## config.mk

```make
export PLATFORM = asap7
export DESIGN_NAME = clock_enable_scheduler_flat
export DESIGN_NICKNAME = d
export VERILOG_FILES = /design/src/rtl/clock_sched_pkg.sv /design/src/rtl/clock_enable_scheduler_if.sv /design/src/rtl/clock_enable_channel.sv /design/src/rtl/clock_enable_scheduler.sv /design/src/flat_wrapper.sv
export SDC_FILE = /design/constraint.sdc
export NUM_CORES = 1
export LEC_CHECK = 0
export ABC_AREA = 1
export BUFFER_PORTS_ARGS = -buffer_cell BUFx2_ASAP7_75t_R
export CORE_AREA = 1 1 11.9 12.1
export CORNER = BC
export DETAILED_ROUTE_END_ITERATION = 12
export DIE_AREA = 0 0 12.9 13.1
export GPL_TIMING_DRIVEN = 0
export HOLD_SLACK_MARGIN = 8.0
export PLACE_DENSITY = 0.77
export SYNTH_ARGS = -nofsm -noshare
export SYNTH_HDL_FRONTEND = slang
export SYNTH_SLANG_ARGS = --single-unit
export TNS_END_PERCENT = 1
```

## constraint.sdc

```tcl
# times in ps, capacitances in fF
create_clock -name Master_Clock_In -period 280 [get_ports Master_Clock_In]
set_clock_uncertainty 15 [all_clocks]
set_input_delay 42 -clock Master_Clock_In [delete_from_list [all_inputs] [get_ports Master_Clock_In]]
set_output_delay 42 -clock Master_Clock_In [all_outputs]
set_load 1 [all_outputs]
```

## src/rtl/clock_sched_pkg.sv

```systemverilog
// Shared constants and types for the clock-enable scheduler: divisor defaults,
// divisor encodings and the configuration FSM state type.
package clock_sched_pkg;

   localparam int unsigned DIV_W       = 8;
   localparam int unsigned DEFAULT_DIV = 4;

   // Divisor encodings with special meaning
   localparam int unsigned DIV_PARK  = 0;
   localparam int unsigned DIV_EVERY = 1;

   typedef enum logic {
      StIdle,
      StPending
   } cfg_state_e;

   // Channel-index width, kept at least one bit for single-channel builds
   function automatic int unsigned ch_width(input int unsigned num_ch);
      return (num_ch > 1) ? $clog2(num_ch) : 1;
   endfunction

endpackage

```

## src/rtl/clock_enable_scheduler_if.sv

```systemverilog
// Valid/ready configuration port of the clock-enable scheduler.
interface clock_enable_scheduler_if #(
   parameter int unsigned NUM_CH = 3,
   parameter int unsigned DIV_W  = 8
);
   import clock_sched_pkg::*;

   localparam int unsigned CH_W = ch_width(NUM_CH);

   logic             Cfg_Valid;
   logic             Cfg_Ready;
   logic [CH_W-1:0]  Cfg_Channel;
   logic [DIV_W-1:0] Cfg_Divisor;
   logic             Cfg_Error;

   modport master (
      output Cfg_Valid,
      output Cfg_Channel,
      output Cfg_Divisor,
      input  Cfg_Ready,
      input  Cfg_Error
   );

   modport slave (
      input  Cfg_Valid,
      input  Cfg_Channel,
      input  Cfg_Divisor,
      output Cfg_Ready,
      output Cfg_Error
   );

endinterface

```

## src/rtl/clock_enable_channel.sv

```systemverilog
// One tick channel: period counter, divisor register, terminal-count detect and
// registered tick. A load strobe replaces the divisor; at_boundary_o says a load is safe now.
module clock_enable_channel #(
   parameter int unsigned DIV_W       = 8,
   parameter int unsigned DEFAULT_DIV = 4
) (
   input  logic             clk_i,
   input  logic             rst_ni,
   input  logic             en_i,
   input  logic             load_i,
   input  logic [DIV_W-1:0] load_div_i,
   output logic             tick_o,
   output logic             at_boundary_o
);
   import clock_sched_pkg::*;

   logic [DIV_W-1:0] cnt_q, cnt_d;
   logic [DIV_W-1:0] div_q, div_d;
   logic             tick_q, tick_d;
   logic             parked;
   logic             term_cnt;

   assign parked   = (div_q == DIV_W'(DIV_PARK));
   assign term_cnt = en_i && !parked && (cnt_q == div_q - 1'b1);

   // Disabled or parked channels have no period in flight, so a load is always safe
   assign at_boundary_o = term_cnt || !en_i || parked;
   assign tick_o        = tick_q;

   always_comb begin
      cnt_d  = cnt_q;
      div_d  = div_q;
      tick_d = 1'b0;
      if (!en_i || parked) begin
         cnt_d = '0;
      end else if (term_cnt) begin
         cnt_d  = '0;
         tick_d = 1'b1;
      end else begin
         cnt_d = cnt_q + 1'b1;
      end
      if (load_i) begin
         div_d = load_div_i;
      end
   end

   always_ff @(posedge clk_i or negedge rst_ni) begin
      if (!rst_ni) begin
         cnt_q  <= '0;
         div_q  <= DIV_W'(DEFAULT_DIV);
         tick_q <= 1'b0;
      end else begin
         cnt_q  <= cnt_d;
         div_q  <= div_d;
         tick_q <= tick_d;
      end
   end

endmodule

```

## src/rtl/clock_enable_scheduler.sv

```systemverilog
// Per-consumer clock-enable tick generator on the single master clock, with a
// valid/ready port that retimes divisor changes onto each channel's period boundary.
module clock_enable_scheduler #(
   parameter int unsigned NUM_CH      = 3,
   parameter int unsigned DIV_W       = clock_sched_pkg::DIV_W,
   parameter int unsigned DEFAULT_DIV = clock_sched_pkg::DEFAULT_DIV
) (
   input  logic                    Master_Clock_In,
   input  logic                    Reset_N,
   input  logic [NUM_CH-1:0]       Channel_Enable,
   clock_enable_scheduler_if.slave cfg,
   output logic [NUM_CH-1:0]       Tick_Out
);
   import clock_sched_pkg::*;

   localparam int unsigned CH_W = ch_width(NUM_CH);

   cfg_state_e       state_q, state_d;
   logic [CH_W-1:0]  pend_ch_q, pend_ch_d;
   logic [DIV_W-1:0] pend_div_q, pend_div_d;
   logic             err_q, err_d;
   logic [NUM_CH-1:0] load;
   logic [NUM_CH-1:0] at_boundary;

   assign cfg.Cfg_Ready = (state_q == StIdle);
   assign cfg.Cfg_Error = err_q;

   always_comb begin
      state_d    = state_q;
      pend_ch_d  = pend_ch_q;
      pend_div_d = pend_div_q;
      err_d      = 1'b0;
      load       = '0;
      unique case (state_q)
         StIdle: begin
            if (cfg.Cfg_Valid) begin
               if (32'(cfg.Cfg_Channel) >= NUM_CH) begin
                  err_d = 1'b1;
               end else begin
                  pend_ch_d  = cfg.Cfg_Channel;
                  pend_div_d = cfg.Cfg_Divisor;
                  state_d    = StPending;
               end
            end
         end
         StPending: begin
            for (int i = 0; i < NUM_CH; i++) begin
               if ((pend_ch_q == CH_W'(i)) && at_boundary[i]) begin
                  load[i] = 1'b1;
                  state_d = StIdle;
               end
            end
         end
         default: state_d = StIdle;
      endcase
   end

   always_ff @(posedge Master_Clock_In or negedge Reset_N) begin
      if (!Reset_N) begin
         state_q    <= StIdle;
         pend_ch_q  <= '0;
         pend_div_q <= '0;
         err_q      <= 1'b0;
      end else begin
         state_q    <= state_d;
         pend_ch_q  <= pend_ch_d;
         pend_div_q <= pend_div_d;
         err_q      <= err_d;
      end
   end

   for (genvar g = 0; g < NUM_CH; g++) begin : gen_ch
      clock_enable_channel #(
         .DIV_W       (DIV_W),
         .DEFAULT_DIV (DEFAULT_DIV)
      ) u_ch (
         .clk_i         (Master_Clock_In),
         .rst_ni        (Reset_N),
         .en_i          (Channel_Enable[g]),
         .load_i        (load[g]),
         .load_div_i    (pend_div_q),
         .tick_o        (Tick_Out[g]),
         .at_boundary_o (at_boundary[g])
      );
   end

endmodule

```

## src/flat_wrapper.sv

```systemverilog
// flat-port wrapper written by rule: the top's interface ports become plain ports
module clock_enable_scheduler_flat import clock_sched_pkg::*;
#(
   parameter int unsigned NUM_CH      = 3,
   parameter int unsigned DIV_W       = clock_sched_pkg::DIV_W,
   parameter int unsigned DEFAULT_DIV = clock_sched_pkg::DEFAULT_DIV
)
  (Master_Clock_In, Reset_N, Channel_Enable, Tick_Out, cfg_Cfg_Valid, cfg_Cfg_Channel, cfg_Cfg_Divisor, cfg_Cfg_Ready, cfg_Cfg_Error);
  clock_enable_scheduler_if #(.NUM_CH(NUM_CH), .DIV_W(DIV_W)) cfg_i ();
  input  logic Master_Clock_In;
  input  logic Reset_N;
  input  logic [NUM_CH-1:0] Channel_Enable;
  output logic [NUM_CH-1:0] Tick_Out;
  input wire logic [$bits(cfg_i.Cfg_Valid)-1:0] cfg_Cfg_Valid;
  input wire logic [$bits(cfg_i.Cfg_Channel)-1:0] cfg_Cfg_Channel;
  input wire logic [$bits(cfg_i.Cfg_Divisor)-1:0] cfg_Cfg_Divisor;
  output wire logic [$bits(cfg_i.Cfg_Ready)-1:0] cfg_Cfg_Ready;
  output wire logic [$bits(cfg_i.Cfg_Error)-1:0] cfg_Cfg_Error;
  assign cfg_i.Cfg_Valid = cfg_Cfg_Valid;
  assign cfg_i.Cfg_Channel = cfg_Cfg_Channel;
  assign cfg_i.Cfg_Divisor = cfg_Cfg_Divisor;
  assign cfg_Cfg_Ready = cfg_i.Cfg_Ready;
  assign cfg_Cfg_Error = cfg_i.Cfg_Error;
  clock_enable_scheduler #(.NUM_CH(NUM_CH), .DIV_W(DIV_W), .DEFAULT_DIV(DEFAULT_DIV)) u_core (.Master_Clock_In(Master_Clock_In), .Reset_N(Reset_N), .Channel_Enable(Channel_Enable), .cfg(cfg_i), .Tick_Out(Tick_Out));
endmodule
```

# After elaboration in Yosys (flattened, before gate mapping)
# Cells that the tools add are included.
[op_classes] reduce_logical=29 n_lt_le_gt_ge=1 addsub=6 bitwise=2 n_mux=25 eq_ne=5
[op_table] op="2-to-1 mux 8 bit" n=6
[op_table] op="adder 8 x 1 -> 8 bit (second input constant)" n=3
[op_table] op="equality test 8 bit" n=3
[op_table] op="zero test 8 bit" n=3
[op_table] op="subtractor 8 x 1 -> 8 bit (second input constant)" n=3
[op_table] op="2-to-1 mux 1 bit" n=17
[op_table] op="logical AND 1 bit" n=9
[op_table] op="logical OR 1 bit" n=9
[op_table] op="zero test 1 bit" n=6
[op_table] op="2-to-1 mux 3 bit" n=1
[op_table] op="AND reduction 3 bit" n=1
[op_table] op="equality test 2 x 1 -> 1 bit (second input constant)" n=1
[op_table] op="equality test 2 bit (second input constant)" n=1
[op_table] op="greater-or-equal comparator 2 bit (second input constant)" n=1
[op_table] op="zero test 2 bit" n=1
[op_table] op="NOT 1 bit" n=2
[op_table] op="case mux 1 bit (2 select lines)" n=1
[totals] output_inout_bits=5 ff_bits=63 word_cells=81

# Logic depth before layout (Yosys ltp)
[depth] depth_word=11 mapped_depth=13 ltp_nobuf=12

# Hierarchy
# From an unflattened synthesis, not the netlist that was laid out.
[unflattened] cells_unflattened=438 hier_area_um2=63.802
[modules_own_cells] module="clock_enable_channel" seq_area_each_um2=6.444 area_per_inst_um2=17.496 n_inst=3 cells_per_inst=123
[modules_own_cells] module="clock_enable_scheduler" seq_area_each_um2=4.549 area_per_inst_um2=11.314 n_inst=1 cells_per_inst=69

# Worst setup path after synthesis
# OpenSTA, ideal clock, no wires.
[synth_timing] kind="reg-to-reg" from="register u_core.gen_ch[2].u_ch.div_q[4]" to="register u_core.gen_ch[2].u_ch.div_q[6]" slack_ps=8.9 t_arrival_ps=241.1 path_stages_with_launch=10 path_buffers=0 cell_sequence="DFFASRHQNx1 INVx1 NOR3x1 XOR2x1 XOR2x2 NAND3x1 OAI21x1 NAND2x2 OAI21x1 NAND2x2"
[synth_via] elab_chain_len=9 word_cells_on_any_way=11 classes_between="add/sub (1); eq/ne (1); mux (2); reduce/logical (7)"
[synth_rtl] element="start: declaration" line="clock_enable_channel.sv:18" rtl="logic [DIV_W-1:0] div_q, div_d;"
[synth_rtl] element="start signal: assignment" line="clock_enable_channel.sv:50" rtl="div_q <= DIV_W'(DEFAULT_DIV);"
[synth_rtl] element="start signal: assignment" line="clock_enable_channel.sv:54" rtl="div_q <= div_d;"
[synth_rtl] element="branches (longest 5 deep; another with subtractor 8 x 1 -> 8 bit)"
[synth_rtl] element="logical OR 1 bit (*)" line="clock_enable_channel.sv:27" rtl="assign at_boundary_o = term_cnt || !en_i || parked;"
[synth_rtl] element="logical AND 1 bit (*)" line="clock_enable_scheduler.sv:48" rtl="if ((pend_ch_q == CH_W'(i)) && at_boundary[i]) begin"
[synth_rtl] element="2-to-1 mux 1 bit (*)" line="clock_enable_scheduler.sv:48"
[synth_rtl] element="2-to-1 mux 3 bit (*)" line="clock_enable_scheduler.sv:34" rtl="unique case (state_q)"
# Mark *: on every way between the ends.
# A chain may end at the register's enable or synchronous reset.

# Final worst setup path
[layout_timing] from="register u_core.gen_ch[0].u_ch.div_q[1]" to="register u_core.gen_ch[0].u_ch.div_q[6]"
[layout_via] elab_chain_len=9 word_cells_on_any_way=11 classes_between="add/sub (1); eq/ne (1); mux (2); reduce/logical (7)"
[layout_rtl] element="start: declaration" line="clock_enable_channel.sv:18"
[layout_rtl] element="start signal: assignment" line="clock_enable_channel.sv:50"
[layout_rtl] element="start signal: assignment" line="clock_enable_channel.sv:54"
[layout_rtl] element="branches (longest 5 deep; another with subtractor 8 x 1 -> 8 bit)"
[layout_rtl] element="logical OR 1 bit (*)" line="clock_enable_channel.sv:27"
[layout_rtl] element="logical AND 1 bit (*)" line="clock_enable_scheduler.sv:48"
[layout_rtl] element="2-to-1 mux 1 bit (*)" line="clock_enable_scheduler.sv:48"
[layout_rtl] element="2-to-1 mux 3 bit (*)" line="clock_enable_scheduler.sv:34"
# Marked as above.

==> flow_metrics.tcl <==
set metrics [dict create \
    die_h_um 13.1 \
    post_dp_cell_area_sq_um 71.6 \
    grt_max_degree 64 \
    worstMarginPinSlew_ps 213 \
    synthesis.area_sq_um 65.1 \
    design.die.area_sq_um 169 \
    grtUsageTotal_pct 8.13 \
    yosysWarningCount 1 \
    hold_class "input pin to flop" \
    reg2reg_depth 10 \
    maxSlewViolCount 0 \
    crit_path_top_delay_cell "DFFASRHQNx1" \
    drv_cap 0 \
    start_kind "flop" \
    powerDensity_mw_per_mm2 30800 \
    m3_length_um 560 \
    synth.avg_cell_area_sq_um 0.138 \
    fin_crit_sh_pct 97.5 \
    layout.area.seq_sq_um 23.9 \
    area_delta_synth_final_pct 18.5 \
    start_util_pct 55.5 \
    nets 618 \
    worstSkewPairLatency_ps 47 \
    first_pass_iters 3 \
    rsz0062_at_grt "yes" \
    power.share.clock_pct 12.7 \
    timing.fmax_mhz 3660 \
    worstPathRequired_ps 298 \
    cts-htree-levels 3 \
    grt_pass1_vias 3938 \
    p_sw_uw 1150 \
    design_area_sq_um 77.1 \
    route.final.wire_length_um 1030 \
    dp.final_hpwl_um 782 \
    synth-seq-area-share_pct 36.7 \
    drc 0 \
    crit_type "flop to flop" \
    drtIter0Drc 80 \
    die_w_um 12.9 \
    setup_violations 0 \
    root_buffer "BUFx4" \
    crit_fanout 5 \
    route.m4.wl_um 73 \
    status "completed" \
    io_pins 21 \
    cts_buffer_depth 2 \
    cts_tree "done" \
    drive_above_1_share_pct 27.3 \
    p_leak_uw 0.0403 \
    synth_area_leaders "DFFASRHQNx1 (37%), NAND3x1 (9.6%), OAI21x1 (7.9%)" \
    viasPerCell 5.92 \
    internal_power_uw 1230 \
    tns_ps 0 \
    diodes 0 \
    p_sw_share_pct 48.3 \
    crit_chain "NAND2x2 > NOR2x2 > NAND2x1 > NOR2x1 > NAND3x1 > AND2x2 > OAI21x1 > NAND2x2 > OAI21x1 > NAND2x1" \
    portBuffers 20 \
    rows 40 \
    ir_worst_vdd_uv 10700 \
    p_comb_share_pct 64.8 \
    yosys_register_bits 63 \
    grt_remaining_overflow 0 \
    vias 4067 \
    top_layer_used "M5" \
    worst_slack_ps 7.03 \
    clkTransAtPathRegs_ps 17 \
    dp_slack_ps -9.58 \
    hold_viol_final 0 \
    p_seq_share_pct 22.5 \
    cts_inserted_buffers 9 \
    gp_congestion 0.527 \
    end_kind "flop" \
    clock_sinks 63 \
    grt_pass1_wl_um 1770 \
    synth.distinct_cells 24 \
    post_drt_wl_per_cell_um 1.50 \
    slew_headroom_pct 33.4 \
    multi_input_area_sq_um 37.1 \
    drtAntennaViolNets 0 \
    fill_cells 611 \
    holdPathStages 4 \
    worstPathArrival_ps 291 \
    synth_top_area_share_pct 36.7 \
    period_needed_ps 273 \
    m2_length_um 380 \
    synth.largest_area_cell "DFFASRHQNx1" \
    core_sq_um 117 \
    synthCells 473 \
    critPathMaxStageDelay_ps 55 \
]
Yosys cell counts (all sizes together):
cell type / count
OAI21: 44
BUF: 17
DFFASRHQN: 63
NOR3: 12
XOR2: 28
NAND2: 63
AND4: 1
INV: 80
NAND3: 40
NOR2: 35
AND3: 26
OAI22: 1
AND2: 22
OA21: 1
XNOR2: 1
TIEHI: 1
AOI21: 17
AO21: 21
power groups by stage:
stage	sequential, uW	clock [uW]	combinational (uW)
2_1_floorplan	535	0	1330
3_5_place_dp	544	0	1450
5_1_grt	543	317	1610
6_report	535	302	1540
4_1_cts	537	305	1470
3_3_place_gp	542	0	1430
what timing repair did:
action	4_1_cts	5_1_grt
hold buffers	23	1
setup buffers	2	8
hold endpoints to repair	15	2
endpoints found under the setup margin	9	37
gates cloned	0	2
gates resized for setup	0	10
pin swaps	3	4
critical path: cells and delay by family, from the launching register on:
family | cells | cell delay (ps)
AND/OR/NAND/NOR | 8 | 151
flip-flops | 1 | 55
AO/OA/AOI/OAI | 2 | 34
layout by cell type (no fill, tap or decap), drive strengths merged:
master and n:
OA21 1, NOR2 35, AOI21 17, NOR3 12, AND3 26, XNOR2 1, AO21 21, DFFASRHQN 63
TIEHI 63, NAND3 40, XOR2 28, BUF 84, OAI21 44, AND2 22, NAND2 65, AND4 1
OAI22 1, INV 83
metrics by stage:
stage                     utilization [%]  instances  hold WS (ps)  power, uW
after global routing                 65.8        687          12.7       2470
after CTS                            64.4        676          8.53       2310
after floorplan                         -        535          1.21       1870
after global placement               61.1        635          33.5       1970
final                                65.8        687          14.0       2370
after detailed placement             61.1        635          34.6       1990
cell families after synthesis:
group | share of synthesized area, %
and+or+nand+nor | 34.5
buffers and inverters | 7.39
AOI/OAI and AO/OA | 14.1
DFF | 36.7
xor gates and xnor gates | 7.19
other | 0.0672
flip-flops by register name, summed over array words and instances, names as in the netlist:
| signal | flops |
|---|---|
| u_core.gen_ch.u_ch.cnt_q | 24 |
| u_core.cfg.Cfg_Error | 1 |
| u_core.pend_div_q | 8 |
| u_core.gen_ch.u_ch.tick_o | 3 |
| u_core.state_q | 1 |
| u_core.pend_ch_q | 2 |
| u_core.gen_ch.u_ch.div_q | 24 |
worst paths after layout:
| check | from | slack (ps) | to |
|---|---|---|---|
| setup / recovery | u_core.gen_ch[0].u_ch.div_q[1]$_DFFE_PN0P_ | 7 | u_core.gen_ch[0].u_ch.div_q[6]$_DFFE_PN0P_ |
| hold / removal | cfg_Cfg_Valid | 14 | u_core.cfg.Cfg_Error$_DFF_PN0_ |
| setup reg to reg | u_core.gen_ch[0].u_ch.div_q[1]$_DFFE_PN0P_ | 7 | u_core.gen_ch[0].u_ch.div_q[6]$_DFFE_PN0P_ |
| hold reg to reg | u_core.gen_ch[1].u_ch.cnt_q[2]$_DFF_PN0_ | 35 | u_core.gen_ch[1].u_ch.cnt_q[2]$_DFF_PN0_ |
| max in group asynchronous | Reset_N | 149 | u_core.gen_ch[1].u_ch.div_q[2]$_DFFE_PN1P_ |
| min in group asynchronous | Reset_N | 24 | u_core.gen_ch[0].u_ch.cnt_q[3]$_DFF_PN0_ |
area by class of cell:
type	count	share of cell area, %
clock buffers	13	2.33
clock inverters	3	0.321
repair buffers	54	5.37
tie cells	63	3.57
multi-input cells	314	48.1
inverters	80	4.58
plain buffers	17	1.70
well taps	80	3.03
flip-flops and latches	63	31.0
metal layers:
| metal | global-route usage [%] | vias up |
|---|---|---|
| M7 | 0 | - |
| M1 | - | 1681 |
| M4 | 2.49 | 13 |
| M5 | 1.89 | 0 |
| M6 | 0 | 0 |
| M2 | 17.6 | 2251 |
| M3 | 17.7 | 122 |
No activity file was read; power rests on OpenSTA's default activity.
